===== src/rtl/mmio_slot_arbiter.sv =====
// rtl/mmio_slot_arbiter.sv - round-robin two-requester arbiter for one MMIO slot with completion watchdog
module mmio_slot_arbiter #(
    parameter int TIMEOUT_CYCLES = 256
) (
    input  logic        clk,
    input  logic        rst,
    input  logic [1:0]  req_valid,
    input  logic [1:0]  req_write,
    input  logic [7:0]  req_addr,
    input  logic [63:0] req_wdata,
    output logic [1:0]  req_ready,
    output logic [1:0]  rsp_valid,
    input  logic [1:0]  rsp_ready,
    output logic [31:0] rsp_rdata,
    output logic [1:0]  rsp_resp,
    output logic        timeout,
    output logic        busy,
    output logic        chip_select,
    output logic        read,
    output logic        write,
    output logic [3:0]  addr,
    output logic [31:0] wr_data,
    input  logic [31:0] rd_data,
    input  logic        wr_done,
    input  logic        rd_done,
    input  logic        idle,
    input  logic        slave_error,
    input  logic        decode_error
);

    typedef enum logic [1:0] {
        S_IDLE  = 2'd0,
        S_ISSUE = 2'd1,
        S_WAIT  = 2'd2,
        S_RESP  = 2'd3
    } state_t;

    localparam logic [15:0] LP_CNT_LAST = 16'(TIMEOUT_CYCLES - 1);

    state_t      r_state;
    state_t      w_next;
    logic        r_ptr;
    logic        r_owner;
    logic        r_wr;
    logic [3:0]  r_addr;
    logic [31:0] r_wdata;
    logic [15:0] r_cnt;
    logic [31:0] r_rdata;
    logic [1:0]  r_resp;
    logic        r_timeout;

    logic        w_grant;
    logic        w_winner;
    logic        w_complete;
    logic        w_fire;
    logic        w_hs;

    // A tie goes to the pointer side; a lone requester wins regardless of the pointer.
    assign w_winner   = (req_valid == 2'b11) ? r_ptr : req_valid[1];
    assign w_grant    = !rst && (r_state == S_IDLE) && (|req_valid) && idle;
    assign w_complete = decode_error | slave_error | (r_wr ? wr_done : rd_done);
    assign w_fire     = (r_state == S_WAIT) && !w_complete && (r_cnt == LP_CNT_LAST);
    assign w_hs       = (r_state == S_RESP) && rsp_ready[r_owner];

    always_ff @(posedge clk) begin
        if (rst) begin
            r_state <= S_IDLE;
        end else begin
            r_state <= w_next;
        end
    end

    always_comb begin
        w_next = r_state;
        case (r_state)
            S_IDLE:  if (w_grant) w_next = S_ISSUE;
            S_ISSUE: w_next = S_WAIT;
            S_WAIT:  if (w_complete || w_fire) w_next = S_RESP;
            S_RESP:  if (w_hs) w_next = S_IDLE;
            default: w_next = S_IDLE;
        endcase
    end

    always_ff @(posedge clk) begin
        if (rst) begin
            r_ptr     <= 1'b0;
            r_owner   <= 1'b0;
            r_wr      <= 1'b0;
            r_addr    <= 4'd0;
            r_wdata   <= 32'd0;
            r_cnt     <= 16'd0;
            r_rdata   <= 32'd0;
            r_resp    <= 2'b00;
            r_timeout <= 1'b0;
        end else begin
            r_timeout <= w_fire;
            if (w_grant) begin
                r_owner <= w_winner;
                r_ptr   <= ~w_winner;
                r_wr    <= req_write[w_winner];
                r_addr  <= w_winner ? req_addr[7:4] : req_addr[3:0];
                r_wdata <= w_winner ? req_wdata[63:32] : req_wdata[31:0];
            end
            if (r_state == S_WAIT) begin
                r_cnt <= r_cnt + 16'd1;
                if (w_complete) begin
                    r_resp  <= decode_error ? 2'b11 : (slave_error ? 2'b10 : 2'b00);
                    r_rdata <= (!decode_error && !slave_error && !r_wr) ? rd_data : 32'd0;
                end else if (w_fire) begin
                    r_resp  <= 2'b10;
                    r_rdata <= 32'd0;
                end
            end
            if (w_hs) begin
                r_cnt   <= 16'd0;
                r_resp  <= 2'b00;
                r_rdata <= 32'd0;
            end
        end
    end

    always_comb begin
        req_ready   = 2'b00;
        rsp_valid   = 2'b00;
        chip_select = 1'b0;
        read        = 1'b0;
        write       = 1'b0;
        addr        = 4'd0;
        wr_data     = 32'd0;
        busy        = (r_state != S_IDLE);
        case (r_state)
            S_IDLE: begin
                if (w_grant) req_ready[w_winner] = 1'b1;
            end
            S_ISSUE: begin
                chip_select = 1'b1;
                read        = !r_wr;
                write       = r_wr;
                addr        = r_addr;
                wr_data     = r_wdata;
            end
            S_WAIT: begin
                chip_select = 1'b1;
                addr        = r_addr;
                wr_data     = r_wdata;
            end
            S_RESP: begin
                rsp_valid[r_owner] = 1'b1;
            end
            default: ;
        endcase
    end

    assign rsp_rdata = r_rdata;
    assign rsp_resp  = r_resp;
    assign timeout   = r_timeout;

endmodule


===== config.mk =====
export PLATFORM = asap7
export DESIGN_NAME = mmio_slot_arbiter
export DESIGN_NICKNAME = d
export VERILOG_FILES = /design/src/rtl/mmio_slot_arbiter.sv
export SDC_FILE = /design/constraint.sdc
export NUM_CORES = 1
export LEC_CHECK = 0
export BUFFER_PORTS_ARGS = -buffer_cell BUFx4_ASAP7_75t_R
export CAP_MARGIN = 20
export CORE_ASPECT_RATIO = 0.8
export CORE_MARGIN = 1.5
export CORE_UTILIZATION = 51
export CORNER = BC
export CTS_CLUSTER_DIAMETER = 8
export DETAILED_ROUTE_END_ITERATION = 12
export PLACE_DENSITY_LB_ADDON = 0.1
export SLEW_MARGIN = 30
export SYNTH_ARGS = -nofsm -noshare
export SYNTH_HDL_FRONTEND = slang
export SYNTH_SLANG_ARGS = --single-unit

===== constraint.sdc =====
# times in ps, capacitances in fF
create_clock -name clk -period 250 [get_ports clk]
set_input_delay 12.5 -clock clk [delete_from_list [all_inputs] [get_ports clk]]
set_output_delay 12.5 -clock clk [all_outputs]
set_load 1 [all_outputs]

==> results.toml, run 1 <==
[pwr]
p_sw_share_pct = 24.5
ir_drop_v = 0.00615
power_density_nw_per_um2 = 13500
comb_power_share_pct = 22.5
finalPower_uw = 1360
internal-power_uw = 1030
clock_power_share_pct = 34.1
p_sw_uw = 334
p_leak_uw = 0.0680
seqPwrFrac_pct = 43.4

[cts]
cts_tree = "built"
numCtsBuffers = 9
cts_root_buffer = "BUFx4"
clock_path_buffers = 2
clk_pin_slew_ps = 23
clock_sinks = 92
clock_latency_ps = 48
cts-htree-levels = 3

[timing]
fmax_mhz = 4140
setup_viol = 0
max_slew.worst_pin.slew_ps = 93.2
slew_headroom_pct = 70.9
setup_ws_ps = 8.42
finClkSkew_ps = 2.93
hold_viol = 0
tns_ps = 0
fin_crit_sh_pct = 96.6
fin_crit_ps = 242
rsz0062_at_grt = "no"
final_max_slew_viol_count = 0

[routing]
drtPass1Iterations = 3
drt_iter0_drc = 145
vias = 5971
viasPerCell = 6.72
drcViolationCount = 0
wl_per_cell_um = 2.11
ant_nets = 0
wl_um = 1880

[synth]
ys_ff_latch = 92
synth_warnings = 1
ys_seq_area_share_pct = 40.0
ys_types = 26
synth_flop_cell = "DFFHQNx1"
syn_area_um2 = 67.1
netlist_instances = 478
async_flop_share_pct = 0
avgSynthCellArea_um2 = 0.140
syn-num-nets = 595

[placement]
hpwl_um = 1310
placed_cells = 726
port_buffers = 195
dp_slack_ps = 21.4
routabilityCongestion = 0.581

[worst_setup_path]
rr_worst_depth = 6
arrival_ps = 229
worst-r2r-setup-slack_ps = 19
cp-end-kind = "output port"
worst-path-max-fanout = 31
required_ps = 238
critical-path-max-stage-delay_ps = 41
crit_chain = "BUFx3, NAND2x1, OR4x1, AOI21x1, BUFx6f, BUFx4"
critPathSlowestCell = "DFFHQNx1"
startpoint_type = "register"
path_class = "reg -> out"
r2r_start = "r_cnt[4]"
r2r_end = "rsp_rdata[21]"

[status]
outcome = "finished, final reports clean"

[job]
drv_cap = 0

[layout]
layout-drive-gt1-share_pct = 66.6
fin_nets = 927
layout_commonest_cell = "BUFx4"
layout_common_cells = "BUFx4, BUFx2, DFFHQNx1, INVx1, AND2x2"
fill_cells = 571
antenna_cells = 0
fin_cells = 889
syn_to_final_growth_pct = 51.0

[global_routing]
grt_pass1_vias = 5862
grtUsageTotal_pct = 10.8
grt_max_degree = 41
grt_remaining_overflow = 0
grt_pass1_wl_um = 2940

[worst_hold_path]
hp-class = "in -> reg"
hold_depth = 4
hold_start = "rd_data[31]"
holdPathEnd = "rsp_rdata[31]"

[floorplanning]
core_area_um2 = 128
dieArea_um2 = 210
io_pins = 196
die_x_um = 15.8
die_h_um = 13.3
initial_core_util_pct = 52.5
rows = 37
-- cell usage after synthesis, drive strengths merged (5+ instances only) --
master   n  share of area (%)
AND3    16                2.1
BUF     41                5.0
NOR2    42                5.6
OR4      8                1.2
OR5      5               0.87
OA211   35                6.1
DFFHQN  92                 40
AO31    32                 11
OR2      6               0.78
AND2    43                5.6
INV     81                5.3
NAND2   14                1.8
AO222   37                9.7
-- critical path, delay by kind of cell (launching register included) --
| kind | cells | cell delay [ps] |
|---|---|---|
| AOI/OAI and AO/OA | 1 | 15 |
| buffers and inverters | 3 | 69 |
| DFF | 1 | 41 |
| and+or+nand+nor | 2 | 44 |
-- how the worst max path moves through the flow --
stage | from | to | slack [ps] | cells after the start
after global placement | r_cnt[4] | rsp_resp[0] | 24 | 6
after floorplan | r_cnt[5] | rsp_rdata[0] | 34 | 6
final | r_state[0] | req_ready[0] | 8 | 6
after detailed placement | r_cnt[4] | rsp_resp[0] | 21 | 6
after global routing | r_state[0] | req_ready[0] | 0.4 | 6
after CTS | r_state[0] | req_ready[0] | 0.9 | 6
-- power by group through the flow --
stage / Combinational (uW) / Clock (uW) / Sequential (uW)
finish: 307 / 465 / 592
CTS: 298 / 466 / 593
detailed placement: 238 / 0 / 615
global route: 319 / 482 / 593
global placement: 237 / 0 / 615
floorplan: 142 / 0 / 613
-- state kept, by name, indices dropped and copies added (netlist names) --
register and flops:
r_owner 1, r_wr 1, timeout 1, r_addr 4, rsp_rdata 32, r_ptr 1
rsp_resp 2, r_cnt 16, r_wdata 32, r_state 2
-- stage by stage --
stage / area, um^2 / util [%] / hold WS, ps
after floorplan: 67.1 / - / 7.76
after global placement: 87.8 / 68.7 / 29.4
after detailed placement: 87.8 / 68.7 / 29.5
after CTS: 101 / 78.7 / 1.88
after global routing: 101 / 79.2 / 0.547
final: 101 / 79.2 / 2.15
-- cells by family after synthesis --
logic type	synth area share, %
flops	40.0
buf+inv	10.3
xor+xnor	1.43
compound gates	29.3
simple gates	19.0
-- final cells by class --
class | count | area [um^2] | share of cell area (%)
inverter | 81 | 3.54 | 3.50
multi-input combinational | 264 | 33.3 | 32.9
clock buffer | 14 | 2.42 | 2.39
timing repair buffer | 362 | 32.8 | 32.4
tap | 74 | 2.16 | 2.13
clock inverter | 2 | 0.175 | 0.173
sequential | 92 | 26.8 | 26.5
-- per-layer routing --
metal	part of all wire [%]	routed length, um	track usage, %
M7	0	0	0
M6	0	0	0
M5	7.0	132	4.66
M4	12	222	4.26
M3	47	878	21.3
M2	34	645	22.5
-- what timing repair did --
item,in CTS,in global routing
setup buffers,0,5
setup endpoints to repair,12,17
hold endpoints to repair,72,2
hold buffers,140,2
resized for setup,1,3
pin swaps,0,1
Power figures use the tool's default switching activity.
==> inputs of run 2 (changes only) <==
==> constraint.sdc (replaced) <==
# times in ps, capacitances in fF
create_clock -name clk -period 250 [get_ports clk]
set_input_delay 50 -clock clk [delete_from_list [all_inputs] [get_ports clk]]
set_output_delay 50 -clock clk [all_outputs]
set_load 1 [all_outputs]
==> run 2 against run 1 <==
Effect of this change:
- clock skew rose by 0.29 ps
- via count shrank 11%
- wire length decreased by 7.7%
- critical endpoint is now wr_data[16]
- largest power group unchanged
==> results.toml, run 2 (synthesized netlist as in run 1, its figures left out) <==
[pwr]
internal-power_uw = 914
ir_drop_v = 0.00454
seqPwrFrac_pct = 47.9
p_sw_uw = 325
p_leak_uw = 0.0633
p_sw_share_pct = 26.2
power_density_nw_per_um2 = 13400
comb_power_share_pct = 21.1
clock_power_share_pct = 31.0

[timing]
setup_viol = 0
max_slew.worst_pin.slew_ps = 82.1
final_max_slew_viol_count = 0
tns_ps = 0
setup_ws_ps = 4.09
fmax_mhz = 4070
rsz0062_at_grt = "yes"
slew_headroom_pct = 74.3
finClkSkew_ps = 3.23
fin_crit_sh_pct = 98.4
hold_viol = 0
fin_crit_ps = 246

[floorplanning]
die_h_um = 13.3
rows = 37
dieArea_um2 = 210
io_pins = 196
initial_core_util_pct = 52.5
core_area_um2 = 128
die_x_um = 15.8

[worst_hold_path]
hold_start = "rst"
hp-class = "in -> reg"
hold_depth = 2
holdPathEnd = "r_ptr"

[placement]
port_buffers = 195
dp_slack_ps = 19.1
placed_cell_area_um2 = 87.7
hpwl_um = 1340
routabilityCongestion = 0.578

[global_routing]
grt_pass1_vias = 5027
grt_remaining_overflow = 0
grtUsageTotal_pct = 9.78
grt_max_degree = 41
grt_pass1_wl_um = 2600

[cts]
numCtsBuffers = 9
clock_path_buffers = 2
cts_root_buffer = "BUFx4"
cts_hold_buffers = 0
clk_pin_slew_ps = 21
cts_tree = "built"
clock_latency_ps = 49
clock_sinks = 92
cts-htree-levels = 3

[layout]
fill_cells = 657
layout_common_cells = "BUFx4, DFFHQNx1, INVx1, AND2x2, AO222x2"
fin_nets = 786
post-route-util_pct = 72.1
antenna_cells = 0
layout-drive-gt1-share_pct = 61.6
layout_commonest_cell = "BUFx4"
syn_to_final_growth_pct = 37.4
design_area_um2 = 92.2

[worst_setup_path]
worst-path-max-fanout = 8
r2r_start = "r_state[1]"
startpoint_type = "register"
critPathSlowestCell = "DFFHQNx1"
arrival_ps = 196
worst-r2r-setup-slack_ps = 15
cp-end-kind = "output port"
r2r_end = "rsp_rdata[24]"
critical-path-max-stage-delay_ps = 41
crit_chain = "BUFx3, XNOR2x2, BUFx6f, NOR2x1, BUFx4f"
required_ps = 200
path_class = "reg -> out"
rr_worst_depth = 6

[routing]
drt_iter0_drc = 93
wl_per_cell_um = 2.32
viasPerCell = 7.09
vias = 5303
ant_nets = 0
drcViolationCount = 0
wl_um = 1730
drtPass1Iterations = 4

[status]
outcome = "finished, final reports clean"

[job]
drv_cap = 0
## run 2: cell count changes in the layout (fill, tap and decap cells not counted), moves of 2 or more
cell,change
BUFx2,-143
BUFx24,-2
BUFx4,-29
BUFx4f,+17
BUFx6f,+13
INVx3,+3
NOR2x1,-12
NOR2x2,+12
## run 2: layout make-up
cell class | instances | area (um^2) | share of cell area [%]
Clock buffer | 12 | 1.71 | 1.85
Clock inverter | 4 | 0.321 | 0.348
Inverter | 81 | 3.57 | 3.88
Multi-Input combinational cell | 264 | 34.0 | 36.9
Sequential cell | 92 | 26.8 | 29.1
Tap cell | 74 | 2.16 | 2.34
Timing Repair Buffer | 221 | 23.5 | 25.5
## run 2: stage by stage
step,total power (uW),hold slack [ps],instances
floorplan,755,40.3,478
global placement,851,41.7,725
detailed placement,854,41.9,725
CTS,1220,11.0,742
global route,1270,10.2,748
finish,1240,12.3,748
## run 2: metal layers
metal / global-route usage, % / up-vias / routed length [um]
M7: 0 / - / 0
M6: 0 / 0 / 0
M3: 17.3 / 397 / 747
M1: - / 2052 / -
M5: 5.51 / 0 / 146
M2: 21.1 / 2713 / 614
M4: 4.65 / 141 / 224
## run 2: power groups by stage
stage | Sequential [uW] | Combinational [uW] | Clock [uW]
after floorplan | 613 | 142 | 0
after global placement | 615 | 236 | 0
after detailed placement | 616 | 238 | 0
after CTS | 593 | 240 | 387
after global routing | 595 | 272 | 402
final | 594 | 261 | 384
## run 2: critical path: cells and delay by family, from the launching register on
kind	cells	cell delay [ps]
xor gates and xnor gates	1	37
buffers and inverters	3	55
DFF	1	41
and+or+nand+nor	1	10
## run 2: repair_timing
action                     in CTS  in global routing
setup endpoints to repair      30                 38
gates resized for setup         1                 63
pin swaps                       1                  2
cloned                          0                  2
setup buffers                   1                  4
## run 2: how the worst max path moves through the flow
stage / start / end / slack, ps / depth (start not counted)
6_report: r_state[0] / wr_data[16] / 4 / 5
5_1_grt: r_state[0] / wr_data[6] / -3 / 5
4_1_cts: r_state[1] / wr_data[4] / 0.7 / 4
3_5_place_dp: r_cnt[3] / rsp_resp[0] / 19 / 6
3_3_place_gp: r_cnt[4] / rsp_resp[0] / 21 / 6
2_1_floorplan: r_cnt[5] / rsp_rdata[0] / 34 / 6
==> inputs of run 3 (changes only) <==
--- a/config.mk
+++ b/config.mk
@@ -5,11 +5,12 @@
 export SDC_FILE = /design/constraint.sdc
 export NUM_CORES = 1
 export LEC_CHECK = 0
+export ABC_AREA = 1
 export BUFFER_PORTS_ARGS = -buffer_cell BUFx4_ASAP7_75t_R
 export CAP_MARGIN = 20
 export CORE_ASPECT_RATIO = 0.8
 export CORE_MARGIN = 1.5
-export CORE_UTILIZATION = 51
+export CORE_UTILIZATION = 53
 export CORNER = BC
 export CTS_CLUSTER_DIAMETER = 8
 export DETAILED_ROUTE_END_ITERATION = 12
==> run 3 against run 2 <==
Effect of this change:
- clock skew rose by 0.17 ps
- sequential cell count is the same
- wire length grew 10%
- critical path type unchanged
- largest power group is now combinational logic
- synthesized cell count up 38%
==> results.toml, run 3 <==
[status]
outcome = "finished, final reports clean"

[pwr]
seqPwrFrac_pct = 34.5
p_sw_share_pct = 35.7
ir_drop_v = 0.00891
comb_power_share_pct = 43.4
p_leak_uw = 0.0701
internal-power_uw = 1220
finalPower_uw = 1900
p_sw_uw = 679
power_density_nw_per_um2 = 18200
clock_power_share_pct = 22.0

[routing]
ant_nets = 0
drcViolationCount = 0
vias = 6297
wl_per_cell_um = 2.05
drt_iter0_drc = 151
drtPass1Iterations = 3
viasPerCell = 6.74
wl_um = 1910

[worst_hold_path]
hp-class = "in -> reg"
hold_depth = 3

[cts]
cts_root_buffer = "BUFx4"
numCtsBuffers = 9
clock_path_buffers = 2
cts-htree-levels = 3
clock_sinks = 92
clk_pin_slew_ps = 21
clock_latency_ps = 50
cts_tree = "built"

[floorplanning]
die_h_um = 13.9
core_area_um2 = 143
dieArea_um2 = 231
rows = 39
die_x_um = 16.6
initial_core_util_pct = 55.1
io_pins = 196

[synth]
ys_seq_area_share_pct = 34.1
synth_flop_cell = "DFFHQNx1"
avgSynthCellArea_um2 = 0.119
syn-num-nets = 779
ys_types = 26
synth_warnings = 1
synth_top_area_cell = "DFFHQNx1"
ys_ff_latch = 92
yosysMostFrequentCell = "NOR2x1"
async_flop_share_pct = 0
syn_area_um2 = 78.6
synth_top_area_share_pct = 34.1
synth_area_leaders = "DFFHQNx1, NOR2x1, NAND3x1, OAI21x1, AOI21x1"
netlist_instances = 662
yosys-top-cells-count = "NOR2x1, INVx1, DFFHQNx1"

[global_routing]
grtUsageTotal_pct = 9.91
grt_max_degree = 41
grt_remaining_overflow = 0
grt_pass1_wl_um = 2980
grt_pass1_vias = 5899

[layout]
fin_nets = 968
layout_commonest_cell = "BUFx4"
layout-drive-gt1-share_pct = 37.3
fin_cells = 934
fill_cells = 760
syn_to_final_growth_pct = 32.7
antenna_cells = 0
post-route-util_pct = 73.1
layout_common_cells = "BUFx4, NOR2x1, INVx1, DFFHQNx1, AND3x1"

[timing]
fin_crit_ps = 250
setup_viol = 0
fmax_mhz = 4010
rsz0062_at_grt = "yes"
final_max_slew_viol_count = 0
finClkSkew_ps = 3.40
slew_headroom_pct = 50.5
fin_crit_sh_pct = 99.9
max_slew.worst_pin.slew_ps = 158
final.hold.worst_slack_ps = 19.2
hold_viol = 0
setup_ws_ps = 0.369

[worst_setup_path]
startpoint = "r_state[0]"
r2r_start = "r_state[0]"
startpoint_type = "register"
r2r_end = "rsp_rdata[3]"
path_class = "reg -> out"
cp-end-kind = "output port"
worst-r2r-setup-slack_ps = 5
required_ps = 200
rr_worst_depth = 9
arrival_ps = 200
worst-path-max-fanout = 5
endpoint = "wr_data[15]"

[placement]
routabilityCongestion = 0.561
port_buffers = 195
placed_cells = 905
dp_slack_ps = 19.4
hpwl_um = 1400

[job]
drv_cap = 0
==> run 3: changes by cell type in the layout (fill, tap and decap cells not counted), sizes merged, moves of 7 or more <==
cell   previous run  this run
AO222            37         0
NAND3             1        37
OR4               8         1
AO21              0        43
AO31             32         0
AND2             43        10
AND3             16        45
OA211            35         2
AOI21             2        40
OAI21             4        42
OA21              4        42
INV              85       102
NOR2             42       131
==> run 3: worst min-delay path by stage <==
| stage | endpoint | slack, ps | startpoint |
|---|---|---|---|
| floorplan | rsp_resp[1] | 35 | rsp_resp[1] |
| global placement | rsp_resp[1] | 36 | rsp_resp[1] |
| detailed placement | rsp_resp[1] | 37 | rsp_resp[1] |
| CTS | r_state[0] | 17 | rst |
| global route | r_state[0] | 17 | rst |
| finish | r_state[0] | 19 | rst |
==> run 3: final cells by class <==
class                           count  area [um^2]  share of cell area [%]
Clock buffer                       13         1.98                    1.90
Clock inverter                      3        0.262                   0.252
Inverter                           99         4.39                    4.21
Multi-Input combinational cell    423         44.3                    42.5
Sequential cell                    92         26.8                    25.7
Tap cell                           78         2.27                    2.18
Timing Repair Buffer              226         24.2                    23.2
==> run 3: stage by stage <==
step / TNS [ps] / instance area [um^2]
after global placement: 0 / 99.1
after global routing: -104 / 104
after detailed placement: 0 / 99.1
after CTS: 0 / 103
after floorplan: 0 / 78.6
final: 0 / 104
==> run 3: cell families (layout without fill, tap and decap cells) <==
| kind of cell | count (synthesis) | in the layout | synth area share (%) |
|---|---|---|---|
| simple gates | 251 | 252 | 32.2 |
| buf+inv | 148 | 341 | 10.5 |
| flops | 92 | 92 | 34.1 |
| compound gates | 171 | 171 | 23.2 |
==> run 3: power by group through the flow <==
stage | clock (uW) | sequential [uW] | combinational, uW
after detailed placement | 0 | 680 | 643
after global routing | 438 | 659 | 857
after floorplan | 0 | 677 | 473
final | 419 | 656 | 825
after global placement | 0 | 679 | 639
after CTS | 423 | 655 | 786
==> run 3: worst max-delay path, stage by stage (launching register included) <==
cell      delay [ps]
DFFHQNx1          43
INVx2             16
NOR2x2            11
INVx3             10
AND2x6            21
BUFx12f           17
NOR2x1             9
BUFx4f            15
==> run 3: repair_timing <==
| item | CTS | global route |
|---|---|---|
| resized for setup | 21 | 33 |
| endpoints found under the setup margin | 38 | 35 |
| gates cloned | 5 | 0 |
| setup buffers | 4 | 4 |
| pin swaps | 0 | 1 |
| hold buffers | 0 | 0 |
==> run 3: per-layer routing <==
layer / global-route usage (%) / routed length (um) / vias to the layer above
M5: 5.35 / 174 / 2
M4: 3.35 / 179 / 161
M6: 0 / 0 / 0
M2: 21.7 / 695 / 3235
M7: 0 / 0 / -
M3: 18.4 / 862 / 410
M1: - / - / 2489
